Note: the PDK is modified. The flow below ran on IHP SG13G2 with a modified .lib file, in which the cells' delays, pin capacitances and power were randomly rescaled. The results are therefore not those of the original IHP SG13G2. The other PDK files (.lef, .gds, wire RC) are unchanged.

--- src/rtl/sim_run_controller.sv ---
// Run sequencer for a clock/reset/success DUT: holds reset, releases it, watches
// success against a cycle budget, gates tracing and latches a sticky verdict.
module sim_run_controller #(
  parameter int RESET_CYCLES   = 2,
  parameter int TIMEOUT_CYCLES = 21,
  parameter int CNT_W          = 16
) (
  input  logic             clock,
  input  logic             reset,
  input  logic             start,
  input  logic             abort,
  input  logic             dut_success,
  output logic             dut_reset,
  output logic             trace_en,
  output logic             busy,
  output logic             done,
  output logic             pass,
  output logic             fail,
  output logic [1:0]       fail_code,
  output logic [CNT_W-1:0] cycle_count
);

  typedef enum logic [2:0] {
    IDLE = 3'd0,
    RST  = 3'd1,
    RUN  = 3'd2,
    PASS = 3'd3,
    FAIL = 3'd4
  } state_t;

  localparam logic [CNT_W-1:0] RST_LAST  = CNT_W'(RESET_CYCLES - 1);
  localparam logic [CNT_W-1:0] RUN_LIMIT = CNT_W'(TIMEOUT_CYCLES);

  localparam logic [1:0] CODE_NONE    = 2'b00;
  localparam logic [1:0] CODE_TIMEOUT = 2'b01;
  localparam logic [1:0] CODE_ABORT   = 2'b10;

  state_t           state;
  logic [CNT_W-1:0] rst_cnt;
  logic [CNT_W-1:0] count_inc;

  // Count value for the RUN cycle being decided; also the frozen verdict count.
  assign count_inc = cycle_count + CNT_W'(1);

  always_ff @(posedge clock) begin
    if (reset) begin
      state       <= IDLE;
      rst_cnt     <= '0;
      cycle_count <= '0;
      dut_reset   <= 1'b1;
      trace_en    <= 1'b0;
      busy        <= 1'b0;
      done        <= 1'b0;
      pass        <= 1'b0;
      fail        <= 1'b0;
      fail_code   <= CODE_NONE;
    end else begin
      case (state)
        IDLE, PASS, FAIL: begin
          // Verdict and count hold here until a new run is requested.
          if (start) begin
            state       <= RST;
            rst_cnt     <= '0;
            cycle_count <= '0;
            pass        <= 1'b0;
            fail        <= 1'b0;
            fail_code   <= CODE_NONE;
            dut_reset   <= 1'b1;
            trace_en    <= 1'b0;
            busy        <= 1'b1;
            done        <= 1'b0;
          end
        end

        RST: begin
          rst_cnt <= rst_cnt + CNT_W'(1);
          if (abort) begin
            state     <= FAIL;
            fail      <= 1'b1;
            fail_code <= CODE_ABORT;
            busy      <= 1'b0;
            done      <= 1'b1;
            dut_reset <= 1'b1;
            trace_en  <= 1'b0;
          end else if (rst_cnt == RST_LAST) begin
            state     <= RUN;
            dut_reset <= 1'b0;
            trace_en  <= 1'b1;
          end
        end

        RUN: begin
          cycle_count <= count_inc;
          if (abort) begin
            state     <= FAIL;
            fail      <= 1'b1;
            fail_code <= CODE_ABORT;
            busy      <= 1'b0;
            done      <= 1'b1;
            dut_reset <= 1'b1;
            trace_en  <= 1'b0;
          end else if (dut_success) begin
            state     <= PASS;
            pass      <= 1'b1;
            busy      <= 1'b0;
            done      <= 1'b1;
            dut_reset <= 1'b1;
            trace_en  <= 1'b0;
          end else if (count_inc == RUN_LIMIT) begin
            state     <= FAIL;
            fail      <= 1'b1;
            fail_code <= CODE_TIMEOUT;
            busy      <= 1'b0;
            done      <= 1'b1;
            dut_reset <= 1'b1;
            trace_en  <= 1'b0;
          end
        end

        default: begin
          state     <= IDLE;
          dut_reset <= 1'b1;
          trace_en  <= 1'b0;
          busy      <= 1'b0;
          done      <= 1'b0;
        end
      endcase
    end
  end

endmodule

--- config.mk ---
export PLATFORM = ihp-sg13g2
export DESIGN_NAME = sim_run_controller
export DESIGN_NICKNAME = d
export VERILOG_FILES = /design/src/rtl/sim_run_controller.sv
export SDC_FILE = /design/constraint.sdc
export NUM_CORES = 1
export LEC_CHECK = 0
export BUFFER_PORTS_ARGS = -buffer_cell sg13g2_buf_4
export CAP_MARGIN = 0
export CORE_MARGIN = 24
export CORE_UTILIZATION = 45
export CTS_CLUSTER_SIZE = 4
export DETAILED_ROUTE_END_ITERATION = 12
export LIB_FILES = /design/modified/sg13g2_stdcell_typ_1p20V_25C.lib
export PLACE_DENSITY_LB_ADDON = 0.1
export SYNTH_ARGS = -nofsm -noshare
export SYNTH_HDL_FRONTEND = slang
export SYNTH_SLANG_ARGS = --single-unit
--- constraint.sdc ---
create_clock -name clock -period 1.2 [get_ports clock]
set_input_delay 0.12 -clock clock [delete_from_list [all_inputs] [get_ports clock]]
set_output_delay 0.12 -clock clock [all_outputs]
set_load 0.005 [all_outputs]
--- ihp-sg13g2_excerpts/config.mk ---
# Excerpt of ihp-sg13g2/config.mk
# The design's config.mk overrides what is set with ?=.
export DONT_USE_CELLS += \
sg13g2_lgcp_1 \
sg13g2_sighold \
sg13g2_slgcp_1 \
sg13g2_dfrbp_2
export MIN_ROUTING_LAYER    ?= Metal2
export MAX_ROUTING_LAYER    ?= Metal5
--- ihp-sg13g2_excerpts/tech.lef ---
# Excerpt of ihp-sg13g2/lef/sg13g2_tech.lef
LAYER Metal2
  TYPE ROUTING ;
  DIRECTION VERTICAL ;
  PITCH 0.48 ;
  WIDTH 0.20 ;
END Metal2
LAYER Metal3
  TYPE ROUTING ;
  DIRECTION HORIZONTAL ;
  PITCH 0.42 ;
  WIDTH 0.20 ;
END Metal3
LAYER Metal4
  TYPE ROUTING ;
  DIRECTION VERTICAL ;
  PITCH 0.48 ;
  WIDTH 0.20 ;
END Metal4
LAYER Metal5
  TYPE ROUTING ;
  DIRECTION HORIZONTAL ;
  PITCH 0.42 ;
  WIDTH 0.20 ;
END Metal5
# Excerpt of ihp-sg13g2/lef/sg13g2_stdcell.lef
SITE CoreSite
  CLASS CORE ;
  SIZE 0.48 BY 3.78 ;
END CoreSite
--- ihp-sg13g2_excerpts/setRC.tcl ---
# Excerpt of ihp-sg13g2/setRC.tcl
# Resistance in kohm and capacitance in pF, per um of wire. Final timing uses extracted values instead.
set_layer_rc -layer Metal2 -resistance 2.53519E-03 -capacitance 1.69121E-04
set_layer_rc -layer Metal3 -resistance 1.54329E-03 -capacitance 1.82832E-04
set_layer_rc -layer Metal4 -resistance 6.31424E-04 -capacitance 1.66454E-04
set_layer_rc -layer Metal5 -resistance 6.84051E-04 -capacitance 8.57431E-05
set_wire_rc -signal -resistance 2.07259E-03 -capacitance 1.73072E-04
set_wire_rc -clock -resistance 2.48603E-03 -capacitance 1.44812E-04
--- ihp-sg13g2_excerpts/modified/cells.lib ---
/* modified .lib (not the original values) */
/* Excerpt of the modified library that the flow read. It holds, for a selection of cell families,
   the type with the most instances after synthesis of run 1. Some cells of the worst setup path
   after layout of run 1 are included. Delay tables are given for some arcs of that path, cut to the
   rows and columns near its slews and loads. Where several tables fit an arc's edges, the slowest
   sets its delay; tables that set no delay on this path are left out. The other tables are samples,
   cut to their first index points. Everything else is left out. */
/* /design/modified/sg13g2_stdcell_typ_1p20V_25C.lib (modified) */
library (sg13g2_stdcell_typ_1p20V_25C) {
  delay_model : table_lookup;
  capacitive_load_unit (1,pf);
  leakage_power_unit : "1pW";
  time_unit : "1ns";
  voltage_unit : "1V";
  nom_voltage : 1.2;
  power_lut_template (POWER_7x7ds1) {
    variable_1 : input_transition_time;
    variable_2 : total_output_net_capacitance;
  }
  lu_table_template (TIMING_DELAY_7x7ds1) {
    variable_1 : input_net_transition;
    variable_2 : total_output_net_capacitance;
  }
  power_lut_template (passive_POWER_7x1ds1) {
    variable_1 : input_transition_time;
  }
  cell (sg13g2_a21oi_1) {
    area : 9.072;
    cell_leakage_power : 122.49;
    pin (Y) {
      direction : "output";
      function : "!((A1*A2)+B1)";
      internal_power () {
        related_pin : "B1";
        rise_power (POWER_7x7ds1) {
          index_1 ("0.0186, 0.0966, 0.174");
          index_2 ("0.001, 0.0234, 0.039");
          values ( \
            "0.00328512, 0.00394057, 0.00388011", \
            "0.00319805, 0.00357601, 0.00364637", \
            "0.00342363, 0.00346388, 0.00355104" \
          );
        }
      }
    }
    pin (A1) {
      direction : "input";
      capacitance : 0.00331531;
    }
    pin (A2) {
      direction : "input";
      capacitance : 0.00335444;
    }
    pin (B1) {
      direction : "input";
      capacitance : 0.00316612;
    }
  }
  cell (sg13g2_a22oi_1) {
    area : 10.8486;
    pin (Y) {
      direction : "output";
      function : "!((A1*A2)+(B1*B2))";
      timing () {
        related_pin : "B2";
        timing_sense : negative_unate;
        timing_type : combinational;
        when : "(A1 * !A2)";
        cell_fall (TIMING_DELAY_7x7ds1) {
          index_1 ("0.0186, 0.0966, 0.174");
          index_2 ("0.001, 0.0234");
          values ( \
            "0.0314885, 0.116942", \
            "0.0544638, 0.155081", \
            "0.0675027, 0.18794" \
          );
        }
      }
    }
    pin (A1) {
      direction : "input";
      capacitance : 0.00341397;
    }
    pin (A2) {
      direction : "input";
      capacitance : 0.00340526;
    }
    pin (B1) {
      direction : "input";
      capacitance : 0.00334166;
    }
    pin (B2) {
      direction : "input";
      capacitance : 0.00331693;
    }
  }
  cell (sg13g2_and2_1) {
    area : 9.072;
    cell_leakage_power : 254.579;
    pin (X) {
      direction : "output";
      function : "(A*B)";
      timing () {
        related_pin : "A";
        timing_sense : positive_unate;
        timing_type : combinational;
        cell_rise (TIMING_DELAY_7x7ds1) {
          index_1 ("0.0186, 0.0966, 0.174");
          index_2 ("0.001, 0.0234, 0.039");
          values ( \
            "0.053701, 0.109416, 0.144816", \
            "0.0797746, 0.136278, 0.171616", \
            "0.0968849, 0.154058, 0.189579" \
          );
        }
      }
    }
    pin (A) {
      direction : "input";
      capacitance : 0.0020849;
    }
    pin (B) {
      direction : "input";
      capacitance : 0.00207962;
    }
  }
  cell (sg13g2_buf_1) {
    area : 7.2576;
    pin (X) {
      direction : "output";
      function : "A";
      timing () {
        related_pin : "A";
        timing_sense : positive_unate;
        timing_type : combinational;
        cell_rise (TIMING_DELAY_7x7ds1) {
          index_1 ("0.0186, 0.0966, 0.174");
          index_2 ("0.001, 0.0234, 0.039, 0.0648");
          values ( \
            "0.0347906, 0.0807205, 0.111224, 0.161573", \
            "0.058082, 0.10446, 0.135012, 0.185283", \
            "0.0726516, 0.119545, 0.15004, 0.200395" \
          );
        }
      }
    }
    pin (A) {
      direction : "input";
      capacitance : 0.00205968;
    }
  }
  cell (sg13g2_buf_2) {
    area : 9.072;
    cell_leakage_power : 203.33;
    pin (X) {
      direction : "output";
      function : "A";
    }
    pin (A) {
      direction : "input";
      capacitance : 0.00238353;
    }
  }
  cell (sg13g2_dfrbpq_1) {
    area : 48.9888;
    cell_leakage_power : 597.304;
    pin (Q) {
      direction : "output";
      function : "IQ";
      timing () {
        related_pin : "CLK";
        timing_sense : non_unate;
        timing_type : rising_edge;
        cell_rise (TIMING_DELAY_7x7ds1) {
          index_1 ("0.0186, 0.0966, 0.174");
          index_2 ("0.001, 0.0234, 0.039");
          values ( \
            "0.117234, 0.166167, 0.198654", \
            "0.145412, 0.194776, 0.227351", \
            "0.164664, 0.213938, 0.246503" \
          );
        }
      }
    }
    pin (CLK) {
      direction : "input";
      capacitance : 0.00249271;
      internal_power () {
        rise_power (passive_POWER_7x1ds1) {
          index_1 ("0.0186, 0.0966");
          values ( \
            "0.0141399, 0.0136454" \
          );
        }
      }
    }
    pin (D) {
      direction : "input";
      capacitance : 0.00127766;
    }
    pin (RESET_B) {
      direction : "input";
      capacitance : 0.00457799;
    }
    ff (IQ,IQN) {
      clear : "RESET_B'";
      clocked_on : "CLK";
      next_state : "D";
    }
  }
  cell (sg13g2_inv_1) {
    area : 5.4432;
    cell_leakage_power : 87.5744;
    pin (Y) {
      direction : "output";
      function : "!(A)";
      timing () {
        related_pin : "A";
        timing_sense : negative_unate;
        timing_type : combinational;
        cell_rise (TIMING_DELAY_7x7ds1) {
          index_1 ("0.0186, 0.0966");
          index_2 ("0.001, 0.0234, 0.039");
          values ( \
            "0.0185082, 0.0764072, 0.115323", \
            "0.0358501, 0.114641, 0.155108" \
          );
        }
      }
    }
    pin (A) {
      direction : "input";
      capacitance : 0.00283878;
    }
  }
  cell (sg13g2_mux2_1) {
    area : 18.144;
    cell_leakage_power : 436.02;
    pin (X) {
      direction : "output";
      function : "(!S*A0)+(S*A1)";
      timing () {
        related_pin : "A0";
        timing_sense : positive_unate;
        timing_type : combinational;
        cell_rise (TIMING_DELAY_7x7ds1) {
          index_1 ("0.0186, 0.0966");
          index_2 ("0.001, 0.0234");
          values ( \
            "0.0583219, 0.110455", \
            "0.0845385, 0.136917" \
          );
        }
      }
    }
    pin (A0) {
      direction : "input";
      capacitance : 0.00239127;
    }
    pin (A1) {
      direction : "input";
      capacitance : 0.00248076;
    }
    pin (S) {
      direction : "input";
      capacitance : 0.00434327;
    }
  }
  cell (sg13g2_nand2_1) {
    area : 7.2576;
    cell_leakage_power : 132.43;
    pin (Y) {
      direction : "output";
      function : "!(A*B)";
      timing () {
        related_pin : "A";
        timing_sense : negative_unate;
        timing_type : combinational;
        cell_rise (TIMING_DELAY_7x7ds1) {
          index_1 ("0.0186, 0.0966, 0.174");
          index_2 ("0.001, 0.0234");
          values ( \
            "0.013858, 0.0529848", \
            "0.0266604, 0.0790029", \
            "0.0330494, 0.0996179" \
          );
        }
      }
    }
    pin (A) {
      direction : "input";
      capacitance : 0.00308795;
    }
    pin (B) {
      direction : "input";
      capacitance : 0.00318659;
    }
  }
  cell (sg13g2_nor2_1) {
    area : 7.2576;
    cell_leakage_power : 119.41;
    pin (Y) {
      direction : "output";
      function : "!(A+B)";
      internal_power () {
        related_pin : "B";
        rise_power (POWER_7x7ds1) {
          index_1 ("0.0186, 0.0966, 0.174");
          index_2 ("0.001, 0.0234, 0.039");
          values ( \
            "0.00182498, 0.00216632, 0.00216837", \
            "0.00175682, 0.00195938, 0.0019884", \
            "0.00188272, 0.00194131, 0.00195686" \
          );
        }
      }
    }
    pin (A) {
      direction : "input";
      capacitance : 0.00270621;
    }
    pin (B) {
      direction : "input";
      capacitance : 0.00259796;
    }
  }
  cell (sg13g2_nor2b_1) {
    area : 9.072;
    pin (Y) {
      direction : "output";
      function : "!(A+!B_N)";
      timing () {
        related_pin : "B_N";
        timing_sense : positive_unate;
        timing_type : combinational;
        cell_rise (TIMING_DELAY_7x7ds1) {
          index_1 ("0.0186, 0.0966");
          index_2 ("0.001, 0.0234, 0.039");
          values ( \
            "0.0589503, 0.166623, 0.240255", \
            "0.0864518, 0.194328, 0.268186" \
          );
        }
        cell_fall (TIMING_DELAY_7x7ds1) {
          index_1 ("0.0186, 0.0966");
          index_2 ("0.001, 0.0234, 0.039");
          values ( \
            "0.0483215, 0.0925936, 0.12129", \
            "0.0757055, 0.120946, 0.149707" \
          );
        }
      }
    }
    pin (A) {
      direction : "input";
      capacitance : 0.0026019;
    }
    pin (B_N) {
      direction : "input";
      capacitance : 0.00201668;
    }
  }
  cell (sg13g2_nor3_1) {
    area : 9.072;
    pin (Y) {
      direction : "output";
      function : "!(A+B+C)";
      timing () {
        related_pin : "B";
        timing_sense : negative_unate;
        timing_type : combinational;
        cell_rise (TIMING_DELAY_7x7ds1) {
          index_1 ("0.0186, 0.0966");
          index_2 ("0.001, 0.0234");
          values ( \
            "0.0584896, 0.221535", \
            "0.079116, 0.245093" \
          );
        }
      }
    }
    pin (A) {
      direction : "input";
      capacitance : 0.00267977;
    }
    pin (B) {
      direction : "input";
      capacitance : 0.00268981;
    }
    pin (C) {
      direction : "input";
      capacitance : 0.0025799;
    }
  }
  cell (sg13g2_o21ai_1) {
    area : 9.072;
    cell_leakage_power : 178.562;
    pin (Y) {
      direction : "output";
      function : "!((A1+A2)*B1)";
      timing () {
        related_pin : "A2";
        timing_sense : negative_unate;
        timing_type : combinational;
        cell_rise (TIMING_DELAY_7x7ds1) {
          index_1 ("0.0186, 0.0966");
          index_2 ("0.001, 0.0234, 0.039");
          values ( \
            "0.0485416, 0.179582, 0.268701", \
            "0.0729548, 0.209153, 0.298564" \
          );
        }
      }
    }
    pin (A1) {
      direction : "input";
      capacitance : 0.00273096;
    }
    pin (A2) {
      direction : "input";
      capacitance : 0.00270589;
    }
    pin (B1) {
      direction : "input";
      capacitance : 0.0025998;
    }
  }
  cell (sg13g2_or2_1) {
    area : 9.072;
    cell_leakage_power : 258.514;
    pin (X) {
      direction : "output";
      function : "(A+B)";
      timing () {
        related_pin : "A";
        timing_sense : positive_unate;
        timing_type : combinational;
        cell_rise (TIMING_DELAY_7x7ds1) {
          index_1 ("0.0186, 0.0966");
          index_2 ("0.001, 0.0234");
          values ( \
            "0.040584, 0.0880855", \
            "0.0673419, 0.11522" \
          );
        }
      }
    }
    pin (A) {
      direction : "input";
      capacitance : 0.00199969;
    }
    pin (B) {
      direction : "input";
      capacitance : 0.00186067;
    }
  }
  cell (sg13g2_tiehi) {
    area : 7.2576;
    cell_leakage_power : 95.2284;
    pin (L_HI) {
      direction : "output";
      function : "1";
    }
  }
  cell (sg13g2_xnor2_1) {
    area : 14.5152;
    cell_leakage_power : 243.459;
    pin (Y) {
      direction : "output";
      function : "!(A^B)";
      timing () {
        related_pin : "A";
        timing_sense : non_unate;
        timing_type : combinational;
        cell_rise (TIMING_DELAY_7x7ds1) {
          index_1 ("0.0186, 0.0966, 0.174");
          index_2 ("0.001, 0.0234");
          values ( \
            "0.0456927, 0.156589", \
            "0.0688278, 0.18361", \
            "0.0831996, 0.206948" \
          );
        }
      }
    }
    pin (A) {
      direction : "input";
      capacitance : 0.00635262;
    }
    pin (B) {
      direction : "input";
      capacitance : 0.00574979;
    }
  }
}
Results with the modified .lib:
## After elaboration in Yosys (flattened, before gate mapping)

Cells that the tools add are included.

- Register bits: 43
- Input port bits: 5
- Word-level logic and storage cells: 77

- Add/subtract/negate cells: 2
- Equal/unequal tests: 14
- Multiplexer cells: 40
- Reductions and logical operators: 11

Operators with widths:

| kind | number |
|---|---|
| 16-bit one-hot mux with 2 select lines | 2 |
| 16-bit by 1-bit adder with 16-bit output (second input constant) | 2 |
| 1-bit 2-to-1 mux | 18 |
| 3-bit 2-to-1 mux | 6 |
| 16-bit by 1-bit == test with 1-bit output (second input constant) | 1 |
| 16-bit by 5-bit == test with 1-bit output (second input constant) | 1 |
| 16-bit 2-to-1 mux | 1 |
| 1-bit one-hot mux with 3 select lines | 5 |
| 2-bit 2-to-1 mux | 5 |
| 3-bit inequality test (second input constant) | 3 |
| 3-bit one-hot mux with 3 select lines | 1 |
| 2-bit inequality test (second input constant) | 4 |
| 3-bit by 2-bit == test with 1-bit output (second input constant) | 2 |
| 2-bit one-hot mux with 3 select lines | 1 |
| 3-bit AND reduction | 2 |
| 5-bit AND reduction | 1 |
| 4-bit inequality test (second input constant) | 1 |
| 2-bit AND reduction | 2 |
| 4-bit AND reduction | 1 |
| 2-bit nonzero test | 2 |
| 3-bit by 1-bit == test with 1-bit output (second input constant) | 1 |
| 3-bit == test (second input constant) | 1 |
| 3-bit logical NOT | 1 |
| 3-bit nonzero test | 1 |
| other kinds (2) | 2 |

## Depth between registers and ports, before layout

Gate-level depths: netlist of run 1.

- Depth after elaboration: 6
- Depth in mapped cells: 8
- Gate-level depth less buffers: 6

## Worst setup path before layout of run 1

No wires, ideal clock.

- Kind: flip-flop to flip-flop
- From: register cycle_count[0]
- To: register cycle_count[15]
- Library setup time: 0.092 ns
- Data arrival time: 0.799 ns
- Setup slack: 0.308 ns
- Cell stages (with the launch flop): 8
- Path buffers: 1
- Cell sequence: dfrbpq_1 and3_2 and4_1 buf_8 and4_1 and2_1 nand3b_1 a21oi_1

- Cells in the longest elaborated chain, start to end: 2

Ends and longest elaborated chain:

| item | RTL line | source |
|---|---|---|
| start, declared | 20 | `output logic [CNT_W-1:0] cycle_count` |
| start signal, assigned | 93 | `cycle_count <= count_inc;` |
| 16-bit by 1-bit adder with 16-bit output | 43 | `assign count_inc = cycle_count + CNT_W'(1);` |
| 16-bit one-hot mux with 2 select lines | 58 | `case (state)` |

No other way between the ends.
A chain may end at the register's enable or synchronous reset.

## Worst setup path in the final report of run 1

- From: register state[1]
- To: register fail_code[1]

- Cells in the longest elaborated chain, start to end: 4

Ends and longest elaborated chain:

| item | RTL line | source |
|---|---|---|
| start, declared | 38 | `state_t state;` |
| start signal, assigned | 47 | `state <= IDLE;` |
| start signal, assigned | 62 | `state <= RST;` |
| start signal, assigned | 78 | `state <= FAIL;` |
| 3-bit by 2-bit == test with 1-bit output, or another cell as far along | 58 |  |
| 3-bit OR reduction | 58 |  |
| 2-bit inequality test (no source line) / 3-bit nonzero test (equally long branches) | - |  |
| 5-bit AND reduction (no source line) | - |  |
| end signal, assigned | 56 | `fail_code <= CODE_NONE;` |
| end signal, assigned | 67 | `fail_code <= CODE_NONE;` |
| end signal, assigned | 80 | `fail_code <= CODE_ABORT;` |
| end, declared | 19 | `output logic [1:0] fail_code,` |

Parallel ways exist; a longest one is shown, timed or not.

## The excerpt's cells in the synthesized netlist of run 1

Cells by type:

| library cell | number | area of all instances (µm²) |
|---|---|---|
| dfrbpq_1 | 43 | 2106.5 |
| a21oi_1 | 37 | 335.7 |
| nor2_1 | 37 | 268.5 |
| o21ai_1 | 25 | 226.8 |
| nand2_1 | 18 | 130.6 |
| inv_1 | 16 | 87.1 |
| nor2b_1 | 11 | 99.8 |
| xnor2_1 | 7 | 101.6 |
| and2_1 | 7 | 63.5 |
| nor3_1 | 7 | 63.5 |
| a22oi_1 | 5 | 54.2 |
| buf_2 | 5 | 45.4 |
| buf_1 | 5 | 36.3 |
| or2_1 | 3 | 27.2 |
| mux2_1 | 1 | 18.1 |
| tiehi | 1 | 7.3 |
| other types (17) | 67 | 803.8 |
| all cells | 295 | 4475.9 |

## Cell delays on the worst setup path of the routed design of run 1

With extracted wires. A load is pins plus wire; the timer also models wire resistance, so a delay can differ from the table's value at that load.

- Kind: flip-flop to flip-flop
- Launch clock arrival: 0.1466 ns

Arcs:

| library cell | timing arc | edge in and out | wire delay to the input (ns) | slew at the input (ns) | output load (pF) | cell delay (ns) | arrival at the output (ns) |
|---|---|---|---|---|---|---|---|
| dfrbpq_1 | CLK to Q | rise to rise | 0.0000 | 0.0300 | 0.0326 | 0.1891 | 0.3356 |
| buf_1 | A to X | rise to rise | 0.0003 | 0.1031 | 0.0297 | 0.1178 | 0.4537 |
| nor2b_1 | B_N to Y | rise to rise | 0.0003 | 0.0888 | 0.0190 | 0.1701 | 0.6241 |
| a22oi_1 | B2 to Y | rise to fall | 0.0001 | 0.1396 | 0.0047 | 0.0803 | 0.7045 |
| o21ai_1 | A2 to Y | fall to rise | 0.0001 | 0.0682 | 0.0120 | 0.1301 | 0.8346 |
| o21ai_1 | B1 to Y | rise to fall | 0.0001 | 0.1259 | 0.0155 | 0.1116 | 0.9463 |
| nor2b_1 | B_N to Y | fall to fall | 0.0001 | 0.0958 | 0.0067 | 0.0868 | 1.0333 |
| nor3_1 | B to Y | fall to rise | 0.0001 | 0.0289 | 0.0042 | 0.0845 | 1.1178 |

- Data arrival time: 1.1178 ns
- Data required time: 1.2478 ns
- Setup slack: 0.1300 ns

Results with the modified .lib:
==> summary.txt, run 1 <==
Routing
  • Average routed wire per standard cell: 21.4 um
  • Total wire length: around 8.3 mm
  • Number of optimization iterations in the first detailed-route pass: 4
  • Remaining antenna violation count: 0
  • Vias after detailed routing: between 2000 and 2500
  • Routed via count divided by cell count: 5.76
  • DRC violation count after routing: 0
  • Initial DRC Count: 256

Place
  • GP Congestion: 0.489
  • Count of buffers inserted at the top-level ports: 28
  • Detailed placer's ending HPWL: 6.41 mm
  • Worst slack, placed: about 170 ps

Worst setup path
  • Required time of the worst setup path: ~1300 ps
  • Arrival time of the worst setup path: around 1100 ps
  • List of cells traversed by the critical path: buf_1 -> nor2b_1 -> a22oi_1 -> o21ai_1 -> o21ai_1 -> nor2b_1 -> nor3_1
  • Worst reg-to-reg setup slack: 130 ps
  • Total buffers and inverters traversed by the critical path: 1
  • Maximum net fanout on the critical path: 8
  • Type of the setup path with the least slack: reg -> reg
  • Slowest stage delay, CP: around 190 ps
  • Kind of cell adding the most delay to the critical path: simple AND/OR/NAND/NOR gates
  • Worst path slowest cell: sg13g2_dfrbpq_1
  • Category of the worst setup path capture point: register
  • Sort of element at the start of the critical path: register

Power and ir drop
  • Leak Pwr: 413 nW
  • IR Drop Worst-Case VDD: ~13 mV
  • Power per Cell Area: 834 mW/mm2

STA
  • Final Max Tran Viols: 0
  • Hold Worst Slack: 178 ps
  • Setup skew after layout: around 3.4 ps
  • Number of max-fanout violations in the final report: 0
  • Unrepaired setup endpoints after global routing: no
  • Crit share post-route: 89.2%
  • Slew HR: a little under 90%
  • Final Hold Vio Count: 0
  • Slew at the pin with the worst max-slew slack: about 300 ps
  • Clock period minus worst slack: around 1100 ps
  • Final setup violating endpoints: 0
  • Final-layout setup total negative slack: 0 ps
  • Worst-case setup margin in the final layout: ~130 ps
  • F_max: about 0.93 GHz

Final layout
  • Filler Cells Inserted: 561
  • Share of final-layout standard cells stronger than drive strength 1: 11.4%
  • Multi-input gate area in the final layout: 0.00216 mm2
  • Net total in the final layout: roughly 390
  • Area growth syn-to-layout: 20.0%
  • Final standard cell utilization of the core: roughly 57%
  • Sequential cell area: around 0.0021 mm2
  • Number of diodes: 0

Worst hold path
  • Path category of the worst min-delay check: in -> reg

Clock tree
  • Worst-path clk slew: roughly 30 ps
  • TritonCTS Buffers: 9
  • Setup Buffers After CTS: 0
  • Number of sinks handled by clock tree synthesis: 43
  • TritonCTS clock tree: built
  • Clock latency reported for the late side of the worst-skew pair: 150 ps
  • Longest Clk Path Bufs: 2
  • H-tree depth: 3
  • CTS Root Buffer Type: sg13g2_buf_4
  • Post-cts repair resize count: 0
  • Hold_buf cts: 0

Logic synthesis
  • Gate Count Post-Synth: around 300
  • Biggest area contributors in the synthesized netlist: sg13g2_dfrbpq_1 47%, sg13g2_a21oi_1 7.5%, sg13g2_nor2_1 6.0%
  • Number of distinct library cells after synthesis: 33
  • Area share of the leading cell type in the synthesized netlist: between 40% and 50%
  • Predominant post-synthesis flop cell: sg13g2_dfrbpq_1
  • Syn avg cell area: about 15 um2
  • Syn. warnings: 1
  • Most frequently used cell type in the post-synthesis netlist: sg13g2_dfrbpq_1
  • Post-Synthesis Cell Area: ~0.0045 mm2
  • Synthesized flop and latch total: between 40 and 50
  • List of most frequent post-synthesis cells: 43 x sg13g2_dfrbpq_1, 37 x sg13g2_a21oi_1, 37 x sg13g2_nor2_1
  • Area leader, netlist: sg13g2_dfrbpq_1
  • Register area share after synthesis: 47.1%

Die
  • Die area: between 0.02 and 0.025 mm2
  • Number of tap instances: 0
  • Initial core utilization: around 48%
  • Die height: approximately 150 um
  • Die X-Extent: 148 um
  • Number of rows created at floorplan: 25
  • Number of top-level design ports: 29
  • Core outline area: between 0.009 and 0.01 mm2

Global route
  • Number of global-route vias before repair: between 2000 and 2500
  • Global-route wire length before repair: ~14 mm
  • Gr usage total: under 10%
  • Pin count of the biggest net entering global routing: 9
  • Initial antenna violation count: 0
  • Total congestion overflow: 0

Outcome
  • Status: completed

Run
  • Total of max-cap violations: 0
## power breakdown
group          total [W]  switching [W]  internal [W]
clock           0.000565       0.000307      0.000258
combinational    0.00108       0.000627      0.000451
sequential       0.00283      0.0000945       0.00274
## path summary, 6_finish.rpt
| kind | from | to | cells past startpoint |
|---|---|---|---|
| max | state[1]$_SDFFE_PP0P_ | fail_code[1]$_SDFFE_PP0P_ | 7 |
| min | dut_success | pass$_SDFFE_PP0P_ | 4 |
| min reg2reg | done$_SDFFE_PP0P_ | done$_SDFFE_PP0P_ | 2 |
| max reg2reg | state[1]$_SDFFE_PP0P_ | fail_code[1]$_SDFFE_PP0P_ | 7 |
## flip-flops by register name, indices dropped and copies added (netlist names)
register and flops:
cycle_count 16, rst_cnt 16, state 3, fail_code 2, busy 1, done 1, dut_reset 1, fail 1
pass 1, trace_en 1
## logic make-up after synthesis
kind of cell           count (synthesis)  synth area share (%)
XOR/XNOR                              12                  3.89
buffers and inverters                 28                  4.62
AO/OA/AOI/OAI                         73                  15.6
other                                  1                 0.162
flip-flops                            43                  47.1
AND/OR/NAND/NOR                      137                  28.3
multiplexers                           1                 0.405
## final cells by class
cell class	instances	share of cell area, %
multi-input combinational	223	40.1
sequential	43	39.2
timing repair buffer	48	10.3
tie	43	5.81
clock buffer	9	2.43
inverter	16	1.62
clock inverter	5	0.507
## metrics by stage
stage                     cell area [um2]  total power [W]  instances
after global routing                 5370          0.00471        387
final                                5370          0.00448        387
after floorplan                      4780          0.00357        337
after CTS                            5370          0.00451        387
after global placement               5210          0.00392        373
after detailed placement             5210          0.00393        373
## routing by layer
layer | vias to the layer above | routed length, um | GRT usage, %
Metal3 | 43 | 3560 | 8.35
Metal4 | 3 | 239 | 0
Metal1 | 1197 | - | -
Metal5 | - | 48 | 0
Metal2 | 986 | 4440 | 14.1
## cells in the final DEF, fill, tap and decap left out, types with 7 or more instances in the layout
master / count
sg13g2_nor2_1: 37
sg13g2_nand3_1: 12
sg13g2_and2_1: 7
sg13g2_a21oi_1: 37
sg13g2_nor3_1: 7
sg13g2_inv_1: 21
sg13g2_nand3b_1: 7
sg13g2_nand2b_1: 9
sg13g2_tiehi: 43
sg13g2_nand2_1: 18
sg13g2_nor4_1: 8
sg13g2_o21ai_1: 25
sg13g2_dfrbpq_1: 43
sg13g2_buf_1: 19
sg13g2_xnor2_1: 7
sg13g2_buf_4: 37
sg13g2_nor2b_1: 11
## tightest hold or removal path, stage by stage
cell and delay (ps):
sg13g2_buf_4 50, sg13g2_nand2b_1 40, sg13g2_nand2b_1 50, sg13g2_a21oi_1 40
Power figures use the tool's default switching activity.
==> run 2: changes to the inputs <==
- CORE_UTILIZATION: 45 -> 60
- clock period: 1.2 -> 1.3 ns (I/O delays scaled with it)
Results with the modified .lib:
==> summary.txt, run 2 (same netlist as run 1, synthesis figures left out) <==
Final layout
  • Sequential cell area: 0.00211 mm2 (unchanged)
  • Filler Cells Inserted: 337 (-40%)
  • Commonest cells after routing, fill and taps aside: 43 x sg13g2_dfrbpq_1, 43 x sg13g2_tiehi, 37 x sg13g2_a21oi_1, 37 x sg13g2_nor2_1, 37 x sg13g2_buf_4
  • Net total in the final layout: 387 (-0.51%)
  • Multi-input gate area in the final layout: 0.00216 mm2 (unchanged)
  • Share of final-layout standard cells stronger than drive strength 1: 11.7% (+0.32 points)
  • Regs by FF count: cycle_count (16), rst_cnt (16), state (3)
  • Finished layout cell area: 0.00536 mm2 (-0.24%)
  • Number of diodes: 0 (unchanged)
  • Area growth syn-to-layout: 19.7%

Worst setup path
  • Worst path slowest cell: sg13g2_nor4_2
  • Slowest stage delay, CP: 190 ps (about the same)
  • Arrival time of the worst setup path: 1100 ps (-20 ps)
  • Critical path's most frequent cell: sg13g2_nor2b_1
  • Sort of element at the start of the critical path: register
  • Kind of cell adding the most delay to the critical path: simple AND/OR/NAND/NOR gates
  • List of cells traversed by the critical path: buf_1 -> nor2b_1 -> a22oi_1 -> nor4_2 -> nor2b_1 -> xnor2_1 -> nor2_1
  • Worst reg-to-reg setup slack: 260 ps (+130 ps)
  • Total buffers and inverters traversed by the critical path: 1 (unchanged)
  • R2r startpoint: state[0]$_SDFFE_PP0P_
  • Type of the setup path with the least slack: reg -> reg
  • Required time of the worst setup path: 1360 ps (+110 ps)
  • Endpoint of the lowest-slack register-to-register path: rst_cnt[11]$_SDFFE_PP0P_
  • Depth of the worst register-to-register path: 7 (unchanged)
  • Maximum net fanout on the critical path: 6 (-2)
  • Category of the worst setup path capture point: register

Clock tree
  • Hold_buf cts: 0 (unchanged)
  • CTS Root Buffer Type: sg13g2_buf_4
  • Clock latency reported for the late side of the worst-skew pair: 150 ps (about the same)
  • Worst-path clk slew: 30 ps (about the same)
  • Longest Clk Path Bufs: 2 (unchanged)
  • Setup Buffers After CTS: 0 (unchanged)
  • TritonCTS Buffers: 9 (unchanged)
  • Post-cts repair resize count: 0 (unchanged)
  • TritonCTS clock tree: built
  • H-tree depth: 3 (unchanged)
  • Number of sinks handled by clock tree synthesis: 43 (unchanged)

Die
  • Number of tap instances: 0 (unchanged)
  • Initial core utilization: 62.6% (+15 points)
  • Die X-Extent: 134 um (-9.0%)
  • Number of rows created at floorplan: 22 (-12%)
  • Die area: 0.0181 mm2 (-17%)
  • Number of top-level design ports: 29 (unchanged)
  • Die height: 134 um (-9.0%)
  • Core outline area: 0.00715 mm2 (-24%)

STA
  • Final setup violating endpoints: 0 (unchanged)
  • Setup skew after layout: 3.71 ps (+0.335 ps)
  • Slew HR: 89.5% (+1.3 points)
  • Unrepaired setup endpoints after global routing: no
  • Final Hold Vio Count: 0 (unchanged)
  • Final-layout setup total negative slack: 0 ps (unchanged)
  • Clock period minus worst slack: 1040 ps (-30.7 ps)
  • Crit share post-route: 80.0% (-9.2 points)
  • F_max: 0.962 GHz (+2.9%)
  • Final Max Tran Viols: 0 (unchanged)
  • Number of max-fanout violations in the final report: 0 (unchanged)
  • Slew at the pin with the worst max-slew slack: 263 ps (-32.8 ps)
  • Worst-case setup margin in the final layout: 261 ps (+131 ps)

Global route
  • Total congestion overflow: 0 (unchanged)
  • Pin count of the biggest net entering global routing: 9 (unchanged)
  • Initial antenna violation count: 0 (unchanged)
  • Gr usage total: 6.30% (+0.86 points)
  • Number of global-route vias before repair: 2197 (+0.27%)
  • Global-route wire length before repair: 12.9 mm (-4.6%)

Place
  • Detailed placer's ending HPWL: 6.23 mm (-2.7%)
  • Total placed instance area: 0.00520 mm2 (-0.24%)
  • Count of buffers inserted at the top-level ports: 28 (unchanged)
  • GP Congestion: 0.482 (-1.5%)
  • Worst slack, placed: 272 ps (+102 ps)

Routing
  • Initial DRC Count: 176 (-31%)
  • Number of optimization iterations in the first detailed-route pass: 4 (unchanged)
  • Remaining antenna violation count: 0 (unchanged)
  • Total wire length: 7.88 mm (-4.9%)
  • Average routed wire per standard cell: 20.5 um (-4.4%)
  • DRC violation count after routing: 0 (unchanged)
  • Routed via count divided by cell count: 5.84 (+1.4%)
  • Vias after detailed routing: 2249 (+0.90%)

Run
  • Total of max-cap violations: 0 (unchanged)

Worst hold path
  • Launch instance of the worst min-delay path: reset
  • Hold Path Depth: 2 (-2)
  • Hold endpoint: cycle_count[13]$_SDFFE_PP0P_
  • Path category of the worst min-delay check: in -> reg

Power and ir drop
  • Post-layout power: 0.00411 W (-8.2%)
  • Leak Pwr: 199 nW (-52%)
  • Power per Cell Area: 767 mW/mm2 (-8.0%)
  • IR Drop Worst-Case VDD: 5.84 mV (-54%)

Outcome
  • Status: completed
==> run 2: layer usage <==
layer / part of all wire [%] / GRT usage [%] / wire [um]
Metal5: 0 / 0 / 0
Metal2: 54 / 16.7 / 4210
Metal4: 3.6 / 0.104 / 286
Metal3: 43 / 9.32 / 3370
==> run 2: stage by stage <==
step                      hold WS, ps  instances  utilization, %
final                            85.3        385            75.0
after detailed placement          221        371            72.8
after global routing             73.2        385            75.0
after CTS                        80.4        385            75.0
after global placement            209        371            72.8
after floorplan                   205        337               -
==> run 2: how the worst max path moves through the flow <==
| stage | startpoint | endpoint | slack [ps] | cells after the start |
|---|---|---|---|---|
| 6_report | state[0]$_SDFFE_PP0P_ | rst_cnt[11]$_SDFFE_PP0P_ | 260 | 7 |
| 5_1_grt | state[0]$_SDFFE_PP0P_ | rst_cnt[11]$_SDFFE_PP0P_ | 150 | 7 |
| 4_1_cts | state[0]$_SDFFE_PP0P_ | rst_cnt[3]$_SDFFE_PP0P_ | 260 | 6 |
| 3_5_place_dp | state[0]$_SDFFE_PP0P_ | rst_cnt[3]$_SDFFE_PP0P_ | 270 | 6 |
| 3_3_place_gp | start | rst_cnt[11]$_SDFFE_PP0P_ | 280 | 7 |
| 2_1_floorplan | cycle_count[0]$_SDFFE_PP0P_ | cycle_count[15]$_SDFFE_PP0P_ | 410 | 7 |
==> run 2: layout make-up <==
cell class | count | share of cell area [%]
Sequential cell | 43 | 39.3
Multi-Input combinational cell | 223 | 40.2
Timing Repair Buffer | 46 | 10.1
Tie cell | 43 | 5.82
Clock inverter | 5 | 0.508
Inverter | 16 | 1.62
Clock buffer | 9 | 2.44
==> run 2: power by group <==
group	switching, W	internal (W)	total, W
clock network	0.000283	0.000238	0.000522
logic	0.000564	0.000417	0.000981
registers	0.0000793	0.00253	0.00261
==> run 3: changes to the inputs <==
- CORE_UTILIZATION: 60 -> 53
- clock period: 1.3 -> 0.9 ns (I/O delays scaled with it)
Results with the modified .lib:
==> summary.txt, run 3 (same netlist as run 1, synthesis figures left out) <==
Die
  • Die X-Extent: 140 um (+4.1%)
  • Number of top-level design ports: 29 (unchanged)
  • Initial core utilization: 56.2% (-6.5 points)
  • Number of tap instances: 0 (unchanged)
  • Core outline area: 0.00797 mm2 (+12%)
  • Die area: 0.0196 mm2 (+8.4%)
  • Number of rows created at floorplan: 23 (+4.5%)
  • Die height: 140 um (+4.1%)

Worst setup path
  • List of cells traversed by the critical path: nor4_1 -> and4_2 -> o21ai_1 -> nor2b_1 -> nor3_2
  • Start point of the critical path: cycle_count[8]$_SDFFE_PP0P_
  • R2r startpoint: cycle_count[8]$_SDFFE_PP0P_
  • Maximum net fanout on the critical path: 6 (unchanged)
  • Sort of element at the start of the critical path: register
  • Worst reg-to-reg setup slack: 20 ps (-240 ps)
  • Worst path slowest cell: sg13g2_and4_2
  • Depth of the worst register-to-register path: 5 (-2)
  • Category of the worst setup path capture point: register
  • Endpoint of the lowest-slack register-to-register path: fail_code[1]$_SDFFE_PP0P_
  • Slowest stage delay, CP: 200 ps (about the same)
  • Total buffers and inverters traversed by the critical path: 0 (-1)
  • Required time of the worst setup path: 950 ps (-410 ps)
  • Kind of cell adding the most delay to the critical path: simple AND/OR/NAND/NOR gates
  • Type of the setup path with the least slack: reg -> reg
  • Arrival time of the worst setup path: 940 ps (-160 ps)

Final layout
  • Non-Filler Instances: 428 (+11%)
  • Finished layout cell area: 0.00582 mm2 (+8.7%)
  • Commonest cells after routing, fill and taps aside: 49 x sg13g2_buf_1, 43 x sg13g2_tiehi, 37 x sg13g2_nor2_1, 37 x sg13g2_buf_4
  • Commonest non-fill, non-tap cell in the layout: sg13g2_buf_1
  • Number of diodes: 0 (unchanged)
  • Filler Cells Inserted: 379 (+12%)
  • Regs by FF count: cycle_count (16), rst_cnt (16), state (3)
  • Net total in the final layout: 430 (+11%)
  • Area growth syn-to-layout: 30.1%
  • Share of final-layout standard cells stronger than drive strength 1: 18.2% (+6.5 points)

Global route
  • Gr usage total: 6.04% (-0.27 points)
  • Number of global-route vias before repair: 2347 (+6.8%)
  • Initial antenna violation count: 0 (unchanged)
  • Total congestion overflow: 0 (unchanged)
  • Most Used Layer, Global Route: Metal2
  • Metal3 GRT Util: 9.87% (+0.55 points)
  • Global-route wire length before repair: 13.4 mm (+3.8%)
  • Pin count of the biggest net entering global routing: 9 (unchanged)
  • Metal4 usage in global routing: 0% (-0.10 points)
  • Metal2 track demand over resource in global routing: 14.8% (-1.8 points)

Routing
  • Routed via count divided by cell count: 5.52 (-5.5%)
  • Initial DRC Count: 220 (+25%)
  • Remaining antenna violation count: 0 (unchanged)
  • Average routed wire per standard cell: 20.3 um (-0.85%)
  • Vias after detailed routing: 2363 (+5.1%)
  • Total wire length: 8.68 mm (+10%)
  • DRC violation count after routing: 0 (unchanged)
  • Number of optimization iterations in the first detailed-route pass: 4 (unchanged)

Place
  • GP Congestion: 0.486 (+0.91%)
  • Total placed instance area: 0.00546 mm2 (+4.9%)
  • Detailed placer's ending HPWL: 6.54 mm (+5.0%)
  • Count of buffers inserted at the top-level ports: 28 (unchanged)
  • Placed Cells incl. Taps: 401 (+8.1%)

Worst hold path
  • Hold endpoint: busy$_SDFFE_PP0P_
  • Path category of the worst min-delay check: in -> reg
  • Hold Path Depth: 2 (unchanged)
  • Launch instance of the worst min-delay path: reset

Clock tree
  • Hold_buf cts: 0 (unchanged)
  • TritonCTS clock tree: built
  • TritonCTS Buffers: 9 (unchanged)
  • CTS Root Buffer Type: sg13g2_buf_4
  • H-tree depth: 3 (unchanged)
  • Worst-path clk slew: 30 ps (about the same)
  • Number of sinks handled by clock tree synthesis: 43 (unchanged)
  • Clock latency reported for the late side of the worst-skew pair: 150 ps (about the same)
  • Longest Clk Path Bufs: 2 (unchanged)

STA
  • F_max: 1.13 GHz (+18%)
  • Final Max Tran Viols: 0 (unchanged)
  • Clock period minus worst slack: 882 ps (-157 ps)
  • Slew at the pin with the worst max-slew slack: 182 ps (-81.0 ps)
  • Crit share post-route: 98.0% (+18 points)
  • Slew HR: 92.7% (+3.2 points)
  • Setup skew after layout: 4.48 ps (+0.772 ps)
  • Final Hold Vio Count: 0 (unchanged)
  • Final setup violating endpoints: 0 (unchanged)
  • Number of max-fanout violations in the final report: 0 (unchanged)
  • Unrepaired setup endpoints after global routing: yes

Run
  • Total of max-cap violations: 0 (unchanged)

Power and ir drop
  • IR Drop Worst-Case VDD: 9.98 mV (+71%)
  • Power per Cell Area: 1080 mW/mm2 (+41%)
  • Leak Pwr: 243 nW (+22%)

Outcome
  • Status: completed
[run 3: cell types whose count changed in the layout (fill, tap and decap cells not counted), moves of 4 or more]
cell,before,now
sg13g2_buf_2,2,10
sg13g2_nor4_1,8,4
sg13g2_nor4_2,2,6
sg13g2_dfrbpq_2,0,8
sg13g2_buf_1,16,49
sg13g2_dfrbpq_1,43,35
[run 3: layout make-up]
class | instances | area, um2 | share of cell area, %
clock buffers | 9 | 131 | 2.24
clock inverters | 5 | 27.2 | 0.467
inverters | 16 | 87.1 | 1.50
multi-input cells | 223 | 2250 | 38.6
flip-flops and latches | 43 | 2120 | 36.4
tie cells | 43 | 312 | 5.36
repair buffers | 89 | 900 | 15.5
[run 3: where the power goes]
group          internal, W  switching (W)
clock network     0.000344       0.000410
logic             0.000822       0.000961
registers          0.00367       0.000105
[run 3: worst max path at each step]
stage	endpoint	slack, ps	cells past startpoint
2_1_floorplan	cycle_count[15]$_SDFFE_PP0P_	8	7
3_3_place_gp	state[0]$_SDFFE_PP0P_	6	6
3_5_place_dp	dut_reset$_SDFFE_PP1P_	9	6
4_1_cts	cycle_count[10]$_SDFFE_PP0P_	3	7
5_1_grt	fail_code[1]$_SDFFE_PP0P_	-30	5
6_report	fail_code[1]$_SDFFE_PP0P_	20	5
[run 3: metrics by stage]
stage	TNS, ps	hold slack, ps	utilization, %	power (W)	setup WS [ps]
2_1_floorplan	0	205	-	0.00477	8.27
3_3_place_gp	0	204	68.5	0.00538	6.05
3_5_place_dp	0	207	68.5	0.00541	9.48
4_1_cts	0	43.0	70.9	0.00622	3.28
5_1_grt	-136	42.2	73.1	0.00662	-26.2
6_report	0	50.0	73.1	0.00631	17.9
[run 3: worst register-to-register path: cells and delay by family (launching register included)]
family / cells / stage delay (ps)
flip-flops: 1 / 160
AO/OA/AOI/OAI: 1 / 80
AND/OR/NAND/NOR: 4 / 550
[run 3: layer usage]
metal	part of all wire [%]	routed length, um
Metal2	53	4570
Metal3	44	3840
Metal4	3.1	269
Metal5	0	0
[run 3: timing repair]
item,CTS,global route
gates resized for setup,4,22
pin swaps,1,16
hold endpoints to repair,0,0
setup endpoints to repair,3,29
setup buffers,2,11
